==> src/rtl/ex_stage.sv <==
// Execute stage: operand forwarding, ALU, branch resolution and a serial multi-cycle shifter.
// Define EX_FAST_SHIFT_EN to replace the serial shifter with a zero-latency barrel shifter.
module ex_stage #(
  parameter int unsigned XLEN                 = 32,
  parameter int unsigned SHIFT_BITS_PER_CYCLE = 1
) (
  input  logic            i_clk,
  input  logic            i_rst,
  input  logic            i_flush_e,
  input  logic [XLEN-1:0] i_regs_do1_e,
  input  logic [XLEN-1:0] i_regs_do2_e,
  input  logic [XLEN-1:0] i_imm32_e,
  input  logic [XLEN-1:0] i_pc_e,
  input  logic [6:0]      i_opcode_e,
  input  logic [2:0]      i_f3_e,
  input  logic [2:0]      i_alu_ctl_e,
  input  logic [1:0]      i_alu_shift_e,
  input  logic [1:0]      i_alu_src_opa_e,
  input  logic            i_alu_src_opb_e,
  input  logic            i_jmp_e,
  input  logic            i_branch_e,
  input  logic [1:0]      i_fwd_a_e,
  input  logic [1:0]      i_fwd_b_e,
  input  logic [XLEN-1:0] i_alu_result_m,
  input  logic [XLEN-1:0] i_result_w,
  output logic [XLEN-1:0] o_alu_result_e,
  output logic [XLEN-1:0] o_write_data_e,
  output logic [XLEN-1:0] o_pc_target_e,
  output logic            o_pc_src_e,
  output logic            o_stall_e
);

  localparam logic [6:0] OpJalr = 7'b1100111;

  logic [XLEN-1:0] fwd_a, fwd_b, op_a, op_b, shift_res;
  logic [4:0]      shamt;
  logic            is_shift, in_done, cond;

  function automatic logic [XLEN-1:0] shift_op(input logic [XLEN-1:0] v,
                                               input logic [1:0]      dir,
                                               input logic [4:0]      k);
    case (dir)
      2'b01:   shift_op = v >> k;
      2'b10:   shift_op = XLEN'($signed(v) >>> k);
      default: shift_op = v << k;
    endcase
  endfunction

  always_comb begin
    case (i_fwd_a_e)
      2'b01:   fwd_a = i_result_w;
      2'b10:   fwd_a = i_alu_result_m;
      default: fwd_a = i_regs_do1_e;
    endcase
    case (i_fwd_b_e)
      2'b01:   fwd_b = i_result_w;
      2'b10:   fwd_b = i_alu_result_m;
      default: fwd_b = i_regs_do2_e;
    endcase
    case (i_alu_src_opa_e)
      2'b00:   op_a = fwd_a;
      2'b01:   op_a = i_pc_e;
      default: op_a = '0;
    endcase
    op_b = i_alu_src_opb_e ? i_imm32_e : fwd_b;
  end

  assign shamt    = op_b[4:0];
  assign is_shift = (i_alu_ctl_e == 3'b111);

`ifdef EX_FAST_SHIFT_EN
  logic unused_fast;
  assign unused_fast = ^{i_clk, i_rst};
  assign shift_res   = shift_op(op_a, i_alu_shift_e, shamt);
  assign in_done     = 1'b0;
  assign o_stall_e   = 1'b0;
`else
  localparam logic [1:0] StIdle  = 2'd0;
  localparam logic [1:0] StShift = 2'd1;
  localparam logic [1:0] StDone  = 2'd2;
  localparam logic [4:0] Step    = 5'(SHIFT_BITS_PER_CYCLE);

  logic [1:0]      state_q, state_d, dir_q, dir_d;
  logic [XLEN-1:0] sh_q, sh_d;
  logic [4:0]      cnt_q, cnt_d, first_amt, step_amt;
  logic            stall_raw;

  assign first_amt = (shamt < Step) ? shamt : Step;
  assign step_amt  = (cnt_q < Step) ? cnt_q : Step;

  // The capture cycle already performs the first step, so an N-bit shift stalls N cycles.
  always_comb begin
    state_d   = state_q;
    sh_d      = sh_q;
    cnt_d     = cnt_q;
    dir_d     = dir_q;
    stall_raw = 1'b0;
    case (state_q)
      StIdle: begin
        if (is_shift && (shamt != 5'd0) && !i_flush_e) begin
          stall_raw = 1'b1;
          sh_d      = shift_op(op_a, i_alu_shift_e, first_amt);
          cnt_d     = shamt - first_amt;
          dir_d     = i_alu_shift_e;
          state_d   = (shamt == first_amt) ? StDone : StShift;
        end
      end
      StShift: begin
        stall_raw = 1'b1;
        sh_d      = shift_op(sh_q, dir_q, step_amt);
        cnt_d     = cnt_q - step_amt;
        if (cnt_q == step_amt) state_d = StDone;
      end
      default: state_d = StIdle;
    endcase
    if (i_flush_e) begin
      state_d   = StIdle;
      stall_raw = 1'b0;
    end
  end

  always_ff @(posedge i_clk) begin
    if (i_rst) begin
      state_q <= StIdle;
      sh_q    <= '0;
      cnt_q   <= '0;
      dir_q   <= '0;
    end else begin
      state_q <= state_d;
      sh_q    <= sh_d;
      cnt_q   <= cnt_d;
      dir_q   <= dir_d;
    end
  end

  assign o_stall_e = stall_raw & ~i_rst;
  assign in_done   = (state_q == StDone);
  // Only a zero-amount shift issued from IDLE exposes this path.
  assign shift_res = op_a;
`endif

  always_comb begin
    case (i_alu_ctl_e)
      3'b000:  o_alu_result_e = op_a + op_b;
      3'b001:  o_alu_result_e = op_a - op_b;
      3'b010:  o_alu_result_e = op_a & op_b;
      3'b011:  o_alu_result_e = op_a | op_b;
      3'b100:  o_alu_result_e = op_a ^ op_b;
      3'b101:  o_alu_result_e = XLEN'($signed(op_a) < $signed(op_b));
      3'b110:  o_alu_result_e = XLEN'(op_a < op_b);
      default: o_alu_result_e = shift_res;
    endcase
`ifndef EX_FAST_SHIFT_EN
    if (in_done) o_alu_result_e = sh_q;
`endif
  end

  always_comb begin
    case (i_f3_e)
      3'b000:  cond = (fwd_a == fwd_b);
      3'b001:  cond = (fwd_a != fwd_b);
      3'b100:  cond = ($signed(fwd_a) < $signed(fwd_b));
      3'b101:  cond = ($signed(fwd_a) >= $signed(fwd_b));
      3'b110:  cond = (fwd_a < fwd_b);
      3'b111:  cond = (fwd_a >= fwd_b);
      default: cond = 1'b0;
    endcase
  end

  assign o_pc_target_e  = (i_opcode_e == OpJalr) ? ((fwd_a + i_imm32_e) & ~XLEN'(1))
                                                 : (i_pc_e + i_imm32_e);
  assign o_pc_src_e     = (i_jmp_e | (i_branch_e & cond)) & ~o_stall_e;
  assign o_write_data_e = fwd_b;

endmodule

==> config.mk <==
export PLATFORM = ihp-sg13g2
export DESIGN_NAME = ex_stage
export DESIGN_NICKNAME = d
export VERILOG_FILES = /design/src/rtl/ex_stage.sv
export SDC_FILE = /design/constraint.sdc
export NUM_CORES = 1
export LEC_CHECK = 0
export BUFFER_PORTS_ARGS = -buffer_cell sg13g2_buf_2
export CORE_MARGIN = 22
export CORE_UTILIZATION = 56
export DETAILED_ROUTE_END_ITERATION = 16
export GPL_TIMING_DRIVEN = 0
export HOLD_SLACK_MARGIN = 0.05
export PLACE_DENSITY = 0.83
export SYNTH_ARGS = -nofsm -noshare
export SYNTH_HDL_FRONTEND = slang
export SYNTH_SLANG_ARGS = --single-unit
==> constraint.sdc <==
create_clock -name i_clk -period 3.8 [get_ports i_clk]
set_clock_uncertainty 0.1 [all_clocks]
set_input_delay 0.19 -clock i_clk [delete_from_list [all_inputs] [get_ports i_clk]]
set_output_delay 0.19 -clock i_clk [all_outputs]
set_load 0.005 [all_outputs]
==> run_results.csv, run 1 <==
group,metric,value,unit
run_status,status,"complete, but fails checks",
run_status,violations,"negative setup slack",
place,place_inst,3316,
place,gp_congestion,0.6126,
synth,postSynthAreaPerCell,10.19,um2
cells_and_area,syn_to_final_growth,26.36,%
synth,synth.distinct_cells,38,
clock_tree,clk_pin_slew_worst_paths,0.03,ns
setup_path,worstPathArrival,4.20,ns
timing,relSlewSlack,73.87,%
cells_and_area,nets,3754,
cells_and_area,layout_common_cells,"580 x buf_1, 402 x nor2_1, 338 x o21ai_1, 332 x buf_2, 273 x nand2_1",
cells_and_area,fill_cells,2559,
timing,rsz0062_at_grt,"true",
detailed_routing,vias,24460,
floorplan,die_h,271.6,um
place,port-buffer-count,253,
synth,synthesis.area,29000,um2
synth,ys_seq_elements,41,
detailed_routing,drt_iter0_drc,2452,
timing,finalHoldViolCount,0,
synth,synth_warnings,1,
global_route,grt_first_pass_wirelength,156100,um
setup_path,endpoint_kind,"output pin",
floorplan,dieWidth,271.6,um
setup_path,critPathRequiredTime,3.51,ns
synth,synthCells,2846,
synth,yosysTopAreaCellShare,11.07,%
clock_tree,cts_buffer_depth,2,
timing,period_needed,4.488,ns
detailed_routing,firstDrtPassIters,5,
floorplan,ios,317,
setup_path,worstSetupPathType,"input port to output pin",
timing,drv_fanout,0,
place,place_hpwl,83920,um
hold_path,min-delay-path-class,"input port to register",
floorplan,rows,60,
detailed_routing,routed_wl,107400,um
setup_path,cp_slowest_cell,"a22oi_1",
clock_tree,cts_tree,"built",
cells_and_area,n_antenna_cell,0,
setup_path,slowest_delay,0.21,ns
floorplan,die-area,73750,um2
cells_and_area,final_common_cell,"buf_1",
cells_and_area,stdcell_count,3540,
flow_run,drv_cap,0,
detailed_routing,drc,0,
synth,synth_area_leaders,"mux2_1 11%, o21ai_1 11%, nor2_1 10%, a21oi_1 9.5%, buf_1 7.1%",
clock_tree,root_buffer,"buf_8",
detailed_routing,postRouteAntennaNets,0,
power_and_ir_drop,cellLeakagePower,1189,nW
timing,setup_violations,22,
global_route,grt-ovfl-total,0,
clock_tree,insertion_delay,0.17,ns
clock_tree,cts_num_sinks,41,
synth,synth_top_cell_by_area,"mux2_1",
global_route,grt.total_usage,18.16,%
timing,tightest_slew,0.6551,ns
detailed_routing,wl_per_cell,30.33,um
timing,max_freq,0.2228,GHz
power_and_ir_drop,p_total,0.003255,W
global_route,grt_pass1_vias,22020,
synth,ys_seq_area_share,6.926,%
clock_tree,cts_made_buffers,9,
floorplan,start_util,56.32,%
setup_path,cp-start-kind,"input port",
global_route,antenna_found_initial,0,
clock_tree,holdBufCountCts,0,
detailed_routing,avgViaCountPerCell,6.909,
timing,timing.final.ws_setup,-0.6881,ns
clock_tree,h-tree-depth,3,
global_route,grt_max_degree,9,
floorplan,core_area,51490,um2
timing,maxSlewViolCount,0,
floorplan,n_tap_cell,0,
timing,fin_crit_sh,118.1,%
cells_and_area,layout-drive-gt1-share,16.41,%
setup_path,critical_path.max_fanout,8,
power_and_ir_drop,p_per_area,88.82,nW/um2
power_and_ir_drop,vdd_drop_max,3450,uV
registers in the layout (all words and copies together), names as in the netlist:
register  flops
cnt_q         5
dir_q         2
sh_q         32
state_q       2
Yosys cell counts:
library cell  instances
a21o_1               69
a21o_2                1
a21oi_1             303
a21oi_2              11
a221oi_1             51
a22oi_1              52
and2_1               83
and3_1               13
and4_1                1
buf_1               284
buf_16                2
buf_2                51
buf_4                31
buf_8                11
dfrbpq_1             41
inv_1                91
inv_2                 3
mux2_1              177
nand2_1             284
nand2_2               1
nand2b_1             96
nand2b_2              1
nand3_1              62
nand3b_1             10
nand4_1              22
nor2_1              408
nor2_2                2
nor2b_1              45
nor3_1              110
nor3_2                1
nor4_1               18
o21ai_1             338
or2_1                28
or3_1                 2
or4_1                 4
tiehi                 1
xnor2_1              98
xor2_1               40
worst max-delay path: cells and delay by family:
| family | cells | cell delay (ns) |
|---|---|---|
| buffers and inverters | 10 | 1.04 |
| and+or+nand+nor | 2 | 0.26 |
| xor gates and xnor gates | 1 | 0.11 |
| AOI/OAI and AO/OA | 17 | 2.28 |
| muxes | 2 | 0.32 |
power by group:
part           total (W)  internal (W)  switching (W)
registers       0.000600      0.000597     0.00000338
logic            0.00234       0.00103        0.00132
clock network   0.000310      0.000180       0.000130
total            0.00325       0.00180        0.00145
cell families (layout without fill, tap and decap cells):
logic type / count (synthesis) / after routing / synth area share, %
AOI/OAI and AO/OA: 825 / 825 / 28.17
buffers and inverters: 473 / 1127 / 13.25
muxes: 177 / 177 / 11.07
xor gates and xnor gates: 138 / 138 / 6.907
and+or+nand+nor: 1191 / 1191 / 33.65
DFF: 41 / 41 / 6.926
other: 1 / 41 / 0.02503
layout make-up:
type	instances	area [um2]	share of cell area, %
plain buffers	352	3560	9.714
clock buffers	9	212.3	0.5793
clock inverters	7	38.10	0.1040
inverters	94	529.8	1.446
multi-input cells	2331	23700	64.68
flip-flops and latches	41	2009	5.481
tie cells	41	297.6	0.8120
repair buffers	665	6298	17.19
layer usage:
layer / up-vias / part of all wire, % / wire [um] / GRT usage, %
Metal4: 173 / 17 / 18420 / 4.549
Metal2: 10820 / 41 / 43500 / 43.07
Metal5: - / 1.5 / 1636 / 0.4548
Metal3: 2506 / 41 / 43790 / 26.77
Metal1: 10960 / - / - / -
per-stage QoR:
| stage | instance area (um2) | setup WS (ns) | TNS (ns) | utilization, % | hold slack (ns) |
|---|---|---|---|---|---|
| final | 36650 | -0.6881 | -6.772 | 71.17 | 0.08399 |
| after CTS | 35750 | -0.3103 | -2.870 | 69.42 | 0.06905 |
| after detailed placement | 32870 | -1.851 | -25.00 | 63.84 | 0.2104 |
| after global placement | 31590 | -0.5929 | -3.676 | 61.34 | 0.1980 |
| after floorplan | 29290 | 0.1661 | 0 | - | 0.1487 |
| after global routing | 36650 | -0.9547 | -11.76 | 71.17 | 0.06941 |
final timing paths:
| kind | start | endpoint | slack [ns] | depth (start not counted) |
|---|---|---|---|---|
| worst max-delay path | i_fwd_b_e[1] | o_alu_result_e[30] | -0.69 | 32 |
| worst min-delay path | i_flush_e | state_q[0] | 0.08 | 2 |
| worst max register to register | cnt_q[3] | sh_q[13] | 1.83 | 13 |
| worst min register to register | cnt_q[1] | cnt_q[1] | 0.22 | 2 |
repair_timing:
action / CTS / global route
pin swaps: 94 / 98
gates cloned: 0 / 0
endpoints found under the setup margin: 38 / 34
setup buffers: 224 / 103
resized for setup: 230 / 116
Power figures use the tool's default switching activity.
==> run 2: changes to the inputs <==
BUFFER_PORTS_ARGS = not set   (was -buffer_cell sg13g2_buf_2)
CORE_UTILIZATION = 62   (was 56)
DONT_BUFFER_PORTS = 1   (was not set)
PLACE_DENSITY = 0.82   (was 0.83)
==> run_results.csv, run 2 (synthesis gave the netlist of run 1 again) <==
group,metric,value,unit
clock_tree,clk_pin_slew_worst_paths,0.03,ns
detailed_routing,routed_wl,105000,um
setup_path,rr_worst_depth,13,
place,gp_congestion,0.6291,
floorplan,core_area,46540,um2
timing,relSlewSlack,72.81,%
clock_tree,cts_tree,"built",
global_route,grt_pass1_vias,20570,
global_route,grt.total_usage,18.60,%
floorplan,dieWidth,260.3,um
cells_and_area,n_antenna_cell,0,
flow_run,drv_cap,0,
setup_path,reg2reg_slack,1.77,ns
setup_path,cp_slowest_cell,"o21ai_1",
timing,max_freq,0.2281,GHz
clock_tree,insertion_delay,0.18,ns
power_and_ir_drop,cellLeakagePower,969.5,nW
timing,finalHoldViolCount,0,
timing,period_needed,4.383,ns
power_and_ir_drop,vdd_drop_max,3334,uV
floorplan,die_h,260.3,um
cells_and_area,largest_reg_flops,32,
timing,timing.final.ws_setup,-0.5833,ns
detailed_routing,wl_metal3,42380,um
global_route,grt-ovfl-total,0,
detailed_routing,drt-metal2-wl,41550,um
power_and_ir_drop,p_per_area,90.14,nW/um2
clock_tree,root_buffer,"buf_8",
detailed_routing,vias,24020,
floorplan,die-area,67750,um2
setup_path,worstSetupPathType,"input port to output pin",
detailed_routing,drt_iter0_drc,2910,
floorplan,start_util,62.32,%
detailed_routing,drc,0,
timing,rsz0062_at_grt,"true",
cells_and_area,final_common_cell,"buf_1",
detailed_routing,avgViaCountPerCell,7.217,
clock_tree,cts_made_buffers,9,
place,place_hpwl,81060,um
cells_and_area,nets,3542,
run_status,status,"complete, but fails checks",
floorplan,n_tap_cell,0,
timing,maxSlewViolCount,0,
detailed_routing,wl_metal4,18440,um
place,place_area,30570,um2
clock_tree,cts_num_sinks,41,
detailed_routing,postRouteAntennaNets,0,
setup_path,worstPathArrival,4.09,ns
timing,drv_fanout,0,
detailed_routing,wl_per_cell,31.56,um
cells_and_area,finalInstanceArea,34750,um2
timing,fin_crit_sh,115.4,%
hold_path,worstHoldPathCells,3,
global_route,grt_max_degree,11,
floorplan,ios,317,
cells_and_area,largest_register,"sh_q",
timing,tightest_slew,0.6818,ns
clock_tree,h-tree-depth,3,
place,port-buffer-count,0,
timing,setup_violations,17,
setup_path,endpoint_kind,"output pin",
cells_and_area,fill_cells,2248,
setup_path,critPathRequiredTime,3.51,ns
run_status,violations,"negative setup slack",
cells_and_area,layout-drive-gt1-share,10.37,%
setup_path,critical_path.max_fanout,8,
setup_path,slowest_delay,0.21,ns
cells_and_area,layout_common_cells,"605 x buf_1, 396 x nor2_1, 338 x o21ai_1, 275 x nand2_1, 255 x a21oi_1",
floorplan,rows,57,
clock_tree,cts_buffer_depth,2,
cells_and_area,largestRegisters,"sh_q: 32 flops, cnt_q: 5 flops",
place,place_ws,-1.639,ns
global_route,grt_first_pass_wirelength,147400,um
global_route,antenna_found_initial,0,
detailed_routing,firstDrtPassIters,5,
setup_path,cp-start-kind,"input port",
setup_path,cp_common_cell,"buf_1",
cells_and_area,syn_to_final_growth,19.81,%
hold_path,min-delay-path-class,"input port to register",
## run 2: cell types whose count changed in the layout (fill, tap and decap cells not counted), sizes merged
cell / change
buf: -213
dlygate4sd3: +1
## run 2: power breakdown
| group | internal [W] | total, W | switching, W |
|---|---|---|---|
| Clock | 0.000180 | 0.000306 | 0.000126 |
| Combinational | 0.000946 | 0.00223 | 0.00128 |
| Sequential | 0.000597 | 0.000600 | 0.00000356 |
| Total | 0.00172 | 0.00313 | 0.00141 |
## run 2: path summary, 6_finish.rpt
path                 startpoint                  to
max          i_alu_src_opa_e[0]  o_alu_result_e[19]
min                   i_flush_e          state_q[1]
max reg2reg            cnt_q[2]            sh_q[12]
min reg2reg            dir_q[1]            dir_q[1]
## run 2: stage by stage
| stage | total power, W | util, % | cells | setup TNS (ns) | hold slack [ns] |
|---|---|---|---|---|---|
| after floorplan | 0.001932 | - | 2886 | 0 | 0.1487 |
| after global placement | 0.002256 | 62.94 | 2886 | -2.789 | 0.1529 |
| after detailed placement | 0.002379 | 65.68 | 3062 | -19.57 | 0.1540 |
| after CTS | 0.002868 | 71.11 | 3252 | -3.166 | 0.08439 |
| after global routing | 0.003293 | 74.66 | 3328 | -9.239 | 0.09032 |
| final | 0.003132 | 74.66 | 3328 | -5.593 | 0.1026 |
## run 2: routing by layer
layer	vias up	GRT usage (%)	part of all wire, %
Metal1	10530	-	-
Metal2	10630	43.24	40
Metal3	2619	28.02	40
Metal4	238	4.158	18
Metal5	-	0.9589	2.5
## run 2: repair_timing
action / 4_1_cts / 5_1_grt
pin swaps: 87 / 140
resized for setup: 192 / 169
hold buffers: 1 / 0
setup buffers: 199 / 150
endpoints found under the hold margin: 1 / 0
endpoints found under the setup margin: 31 / 25
## run 2: cell type report
type | instances | area (um2) | share of cell area [%]
clock buffer | 9 | 212.3 | 0.6110
tie | 41 | 297.6 | 0.8564
multi-input combinational | 2331 | 23730 | 68.29
timing repair buffer | 457 | 4387 | 12.63
buffer | 348 | 3551 | 10.22
inverter | 94 | 522.5 | 1.504
sequential | 41 | 2009 | 5.781
clock inverter | 7 | 38.10 | 0.1097
## run 2: critical path: cells and delay by family
| kind | cells | cell delay, ns |
|---|---|---|
| AOI/OAI and AO/OA | 12 | 1.43 |
| buffers and inverters | 24 | 1.94 |
| and+or+nand+nor | 6 | 0.53 |
==> run 3: changes to the inputs <==
ABC_AREA = 1   (was not set)
CTS_CLUSTER_SIZE = 5   (was not set)
==> run_results.csv, run 3 <==
group,metric,value,unit
cells_and_area,layout-drive-gt1-share,10.82,%
floorplan,rows,52,
synth,ys_seq_elements,41,
timing,finalHoldViolCount,0,
global_route,grt_max_degree,9,
floorplan,die-area,58380,um2
timing,max_freq,0.2486,GHz
synth,synthesis.area,24210,um2
power_and_ir_drop,p_sw,0.001158,W
timing,setup_tns,-0.7356,ns
cells_and_area,final_util,70.20,%
synth,synth_comb_area_leader,"simple AND/OR/NAND/NOR gates",
power_and_ir_drop,pwr-share-clk,12.1,%
clock_tree,h-tree-depth,3,
detailed_routing,firstDrtPassIters,5,
setup_path,cp_common_cell,"nand2_2",
run_status,violations,"negative setup slack",
clock_tree,cts_tree,"built",
setup_path,worstSetupPathType,"input port to output pin",
clock_tree,root_buffer,"buf_8",
synth,ys_seq_area_share,8.297,%
hold_path,hold_start,"i_alu_shift_e[0]",
timing,rsz0062_at_grt,"true",
timing,timing.final.ws_setup,-0.2233,ns
clock_tree,insertion_delay,0.17,ns
detailed_routing,postRouteAntennaNets,0,
floorplan,ios,317,
synth,synth_top_cell_by_area,"nand2_1",
detailed_routing,vias,20520,
cells_and_area,largestRegisters,"sh_q: 32 flops, cnt_q: 5 flops",
synth,ys.flop_type,"dfrbpq_1",
cells_and_area,largest_reg_flops,32,
timing,fin_crit_sh,105.9,%
setup_path,critical_path.max_fanout,6,
timing,relSlewSlack,84.79,%
synth,yosysTopAreaCellShare,11.39,%
cells_and_area,nets,3180,
synth,synthCells,2619,
setup_path,worstPathArrival,3.73,ns
power_and_ir_drop,switching_share,46.21,%
cells_and_area,fill_cells,2128,
cells_and_area,n_antenna_cell,0,
power_and_ir_drop,seqPwrFrac,24.2,%
global_route,antenna_found_initial,0,
setup_path,slowest_delay,0.17,ns
detailed_routing,avgViaCountPerCell,6.920,
synth,synth_warnings,1,
floorplan,die_h,241.6,um
global_route,grt.total_usage,18.82,%
synth,synth_most_common_cell,"nand2_1",
synth,synth.distinct_cells,38,
power_and_ir_drop,p_per_area,92.05,nW/um2
setup_path,reg2reg_from,"cnt_q[2]",
clock_tree,clk_pin_slew_worst_paths,0.03,ns
setup_path,critPathBufInv,6,
detailed_routing,drt_iter0_drc,2502,
cells_and_area,syn_to_final_growth,12.42,%
setup_path,critPathRequiredTime,3.51,ns
detailed_routing,wl_per_cell,29.67,um
floorplan,start_util,62.44,%
place,place_hpwl,72290,um
floorplan,n_tap_cell,0,
clock_tree,cts_made_buffers,9,
setup_path,cp_slowest_cell,"nand3_1",
setup_path,startpoint,"i_fwd_a_e[0]",
hold_path,min-delay-path-class,"input port to register",
place,port-buffer-count,0,
floorplan,core_area,38780,um2
synth,synth-xor-area-share,1.979,%
timing,maxSlewViolCount,0,
timing,period_needed,4.023,ns
global_route,grt-ovfl-total,0,
setup_path,crit_family,"simple AND/OR/NAND/NOR gates",
global_route,grt_first_pass_wirelength,126500,um
cells_and_area,layout_common_cells,"440 x buf_1, 357 x nand2_1, 334 x nor2_1, 331 x inv_1, 229 x nand3_1",
power_and_ir_drop,p_int,0.001347,W
synth,synth-compound-area-share,25.42,%
place,gp_congestion,0.6565,
detailed_routing,drc,0,
flow_run,drv_cap,0,
clock_tree,cts_num_sinks,41,
power_and_ir_drop,cellLeakagePower,848.5,nW
synth,synth_mux_area_share,0.1499,%
setup_path,cp-start-kind,"input port",
clock_tree,cts_buffer_depth,2,
timing,drv_fanout,0,
power_and_ir_drop,vdd_drop_max,4798,uV
floorplan,dieWidth,241.6,um
setup_path,endpoint_kind,"output pin",
synth,synth_common_cells,"380 x nand2_1, 338 x nor2_1, 332 x inv_1",
global_route,grt_pass1_vias,17700,
synth,postSynthAreaPerCell,9.245,um2
cells_and_area,largest_register,"sh_q",
timing,setup_violations,7,
run_status,status,"complete, but fails checks",
timing,tightest_slew,0.3814,ns
synth,synth_area_leaders,"nand2_1 11%, nor2_1 10%, nand3_1 8.6%, a21oi_1 8.4%, dfrbpq_1 8.3%",
power_and_ir_drop,power.share.combinational,63.8,%
synth,synthSimpleGateAreaFrac,48.22,%
detailed_routing,routed_wl,88010,um
cells_and_area,final_common_cell,"buf_1",
[run 3: cell count changes after synthesis, moves of 78 or more]
cell,change
and2_1,-78
nand3_1,+167
buf_1,-111
o21ai_1,-181
mux2_1,-175
a22oi_1,+89
nand2_1,+96
inv_1,+241
nand2_2,+121
nor2b_1,+85
nor3_1,-93
a21oi_1,-79
[run 3: worst register-to-register path, stage by stage (launching register included)]
cell	delay, ns
dfrbpq_1	0.17
buf_1	0.12
nor2_1	0.07
nand3_1	0.07
nor2_1	0.04
buf_1	0.09
buf_1	0.16
inv_1	0.10
buf_1	0.20
buf_1	0.16
buf_1	0.22
buf_1	0.15
buf_1	0.19
nand3_1	0.13
nand3_1	0.07
nand3_1	0.11
a21oi_1	0.09
[run 3: metal layers]
layer | global-route usage (%) | wire, um | vias up | share of wire [%]
Metal5 | 0.4146 | 1725 | - | 2.0
Metal2 | 43.31 | 33560 | 8897 | 38
Metal3 | 30.02 | 37700 | 2267 | 43
Metal1 | - | - | 9196 | -
Metal4 | 3.262 | 15030 | 164 | 17
[run 3: stage by stage]
step	power [W]	instance area [um2]	hold slack (ns)	instances	worst slack (ns)
2_1_floorplan	0.001625	24500	0.1870	2659	0.5489
3_3_place_gp	0.001907	24500	0.2119	2659	0.05093
3_5_place_dp	0.001995	25270	0.2185	2764	-0.2379
4_1_cts	0.002362	26320	0.06142	2882	-0.01783
5_1_grt	0.002649	27220	0.07073	2966	-0.3892
6_report	0.002506	27220	0.07652	2966	-0.2233
[run 3: worst paths after layout]
path | to | slack [ns] | cells after the start
worst min register to register | cnt_q[3] | 0.23 | 2
worst max register to register | sh_q[25] | 1.45 | 16
worst max-delay path | o_pc_target_e[31] | -0.22 | 41
worst min-delay path | dir_q[0] | 0.08 | 2
[run 3: final cells by class]
class | count | area (um2) | share of cell area [%]
inverter | 354 | 2025 | 7.439
buffer | 206 | 1882 | 6.912
clock buffer | 9 | 212.3 | 0.7798
tie | 41 | 297.6 | 1.093
sequential | 41 | 2009 | 7.379
timing repair buffer | 292 | 2250 | 8.265
clock inverter | 7 | 38.10 | 0.1400
multi-input combinational | 2016 | 18510 | 67.99
[run 3: repair_timing]
action                                 in CTS  in global routing
resized for setup                          17                 69
hold buffers                                1                  0
endpoints found under the hold margin       1                  0
setup buffers                             101                111
pin swaps                                   9                 32
setup endpoints to repair                  12                 20
[run 3: power groups by stage]
stage	clock network, W	registers [W]	logic (W)
2_1_floorplan	0	0.000609	0.00102
5_1_grt	0.000324	0.000606	0.00172
4_1_cts	0.000306	0.000605	0.00145
3_3_place_gp	0	0.000610	0.00130
6_report	0.000302	0.000605	0.00160
3_5_place_dp	0	0.000610	0.00138
[run 3: kinds of logic (layout without fill, tap and decap cells)]
family                 count (synthesis)  count (layout)
other                                  1              41
flip-flops                            41              41
multiplexers                           2               2
buffers and inverters                561             868
AO/OA/AOI/OAI                        607             607
XOR/XNOR                              33              33
AND/OR/NAND/NOR                     1374            1374
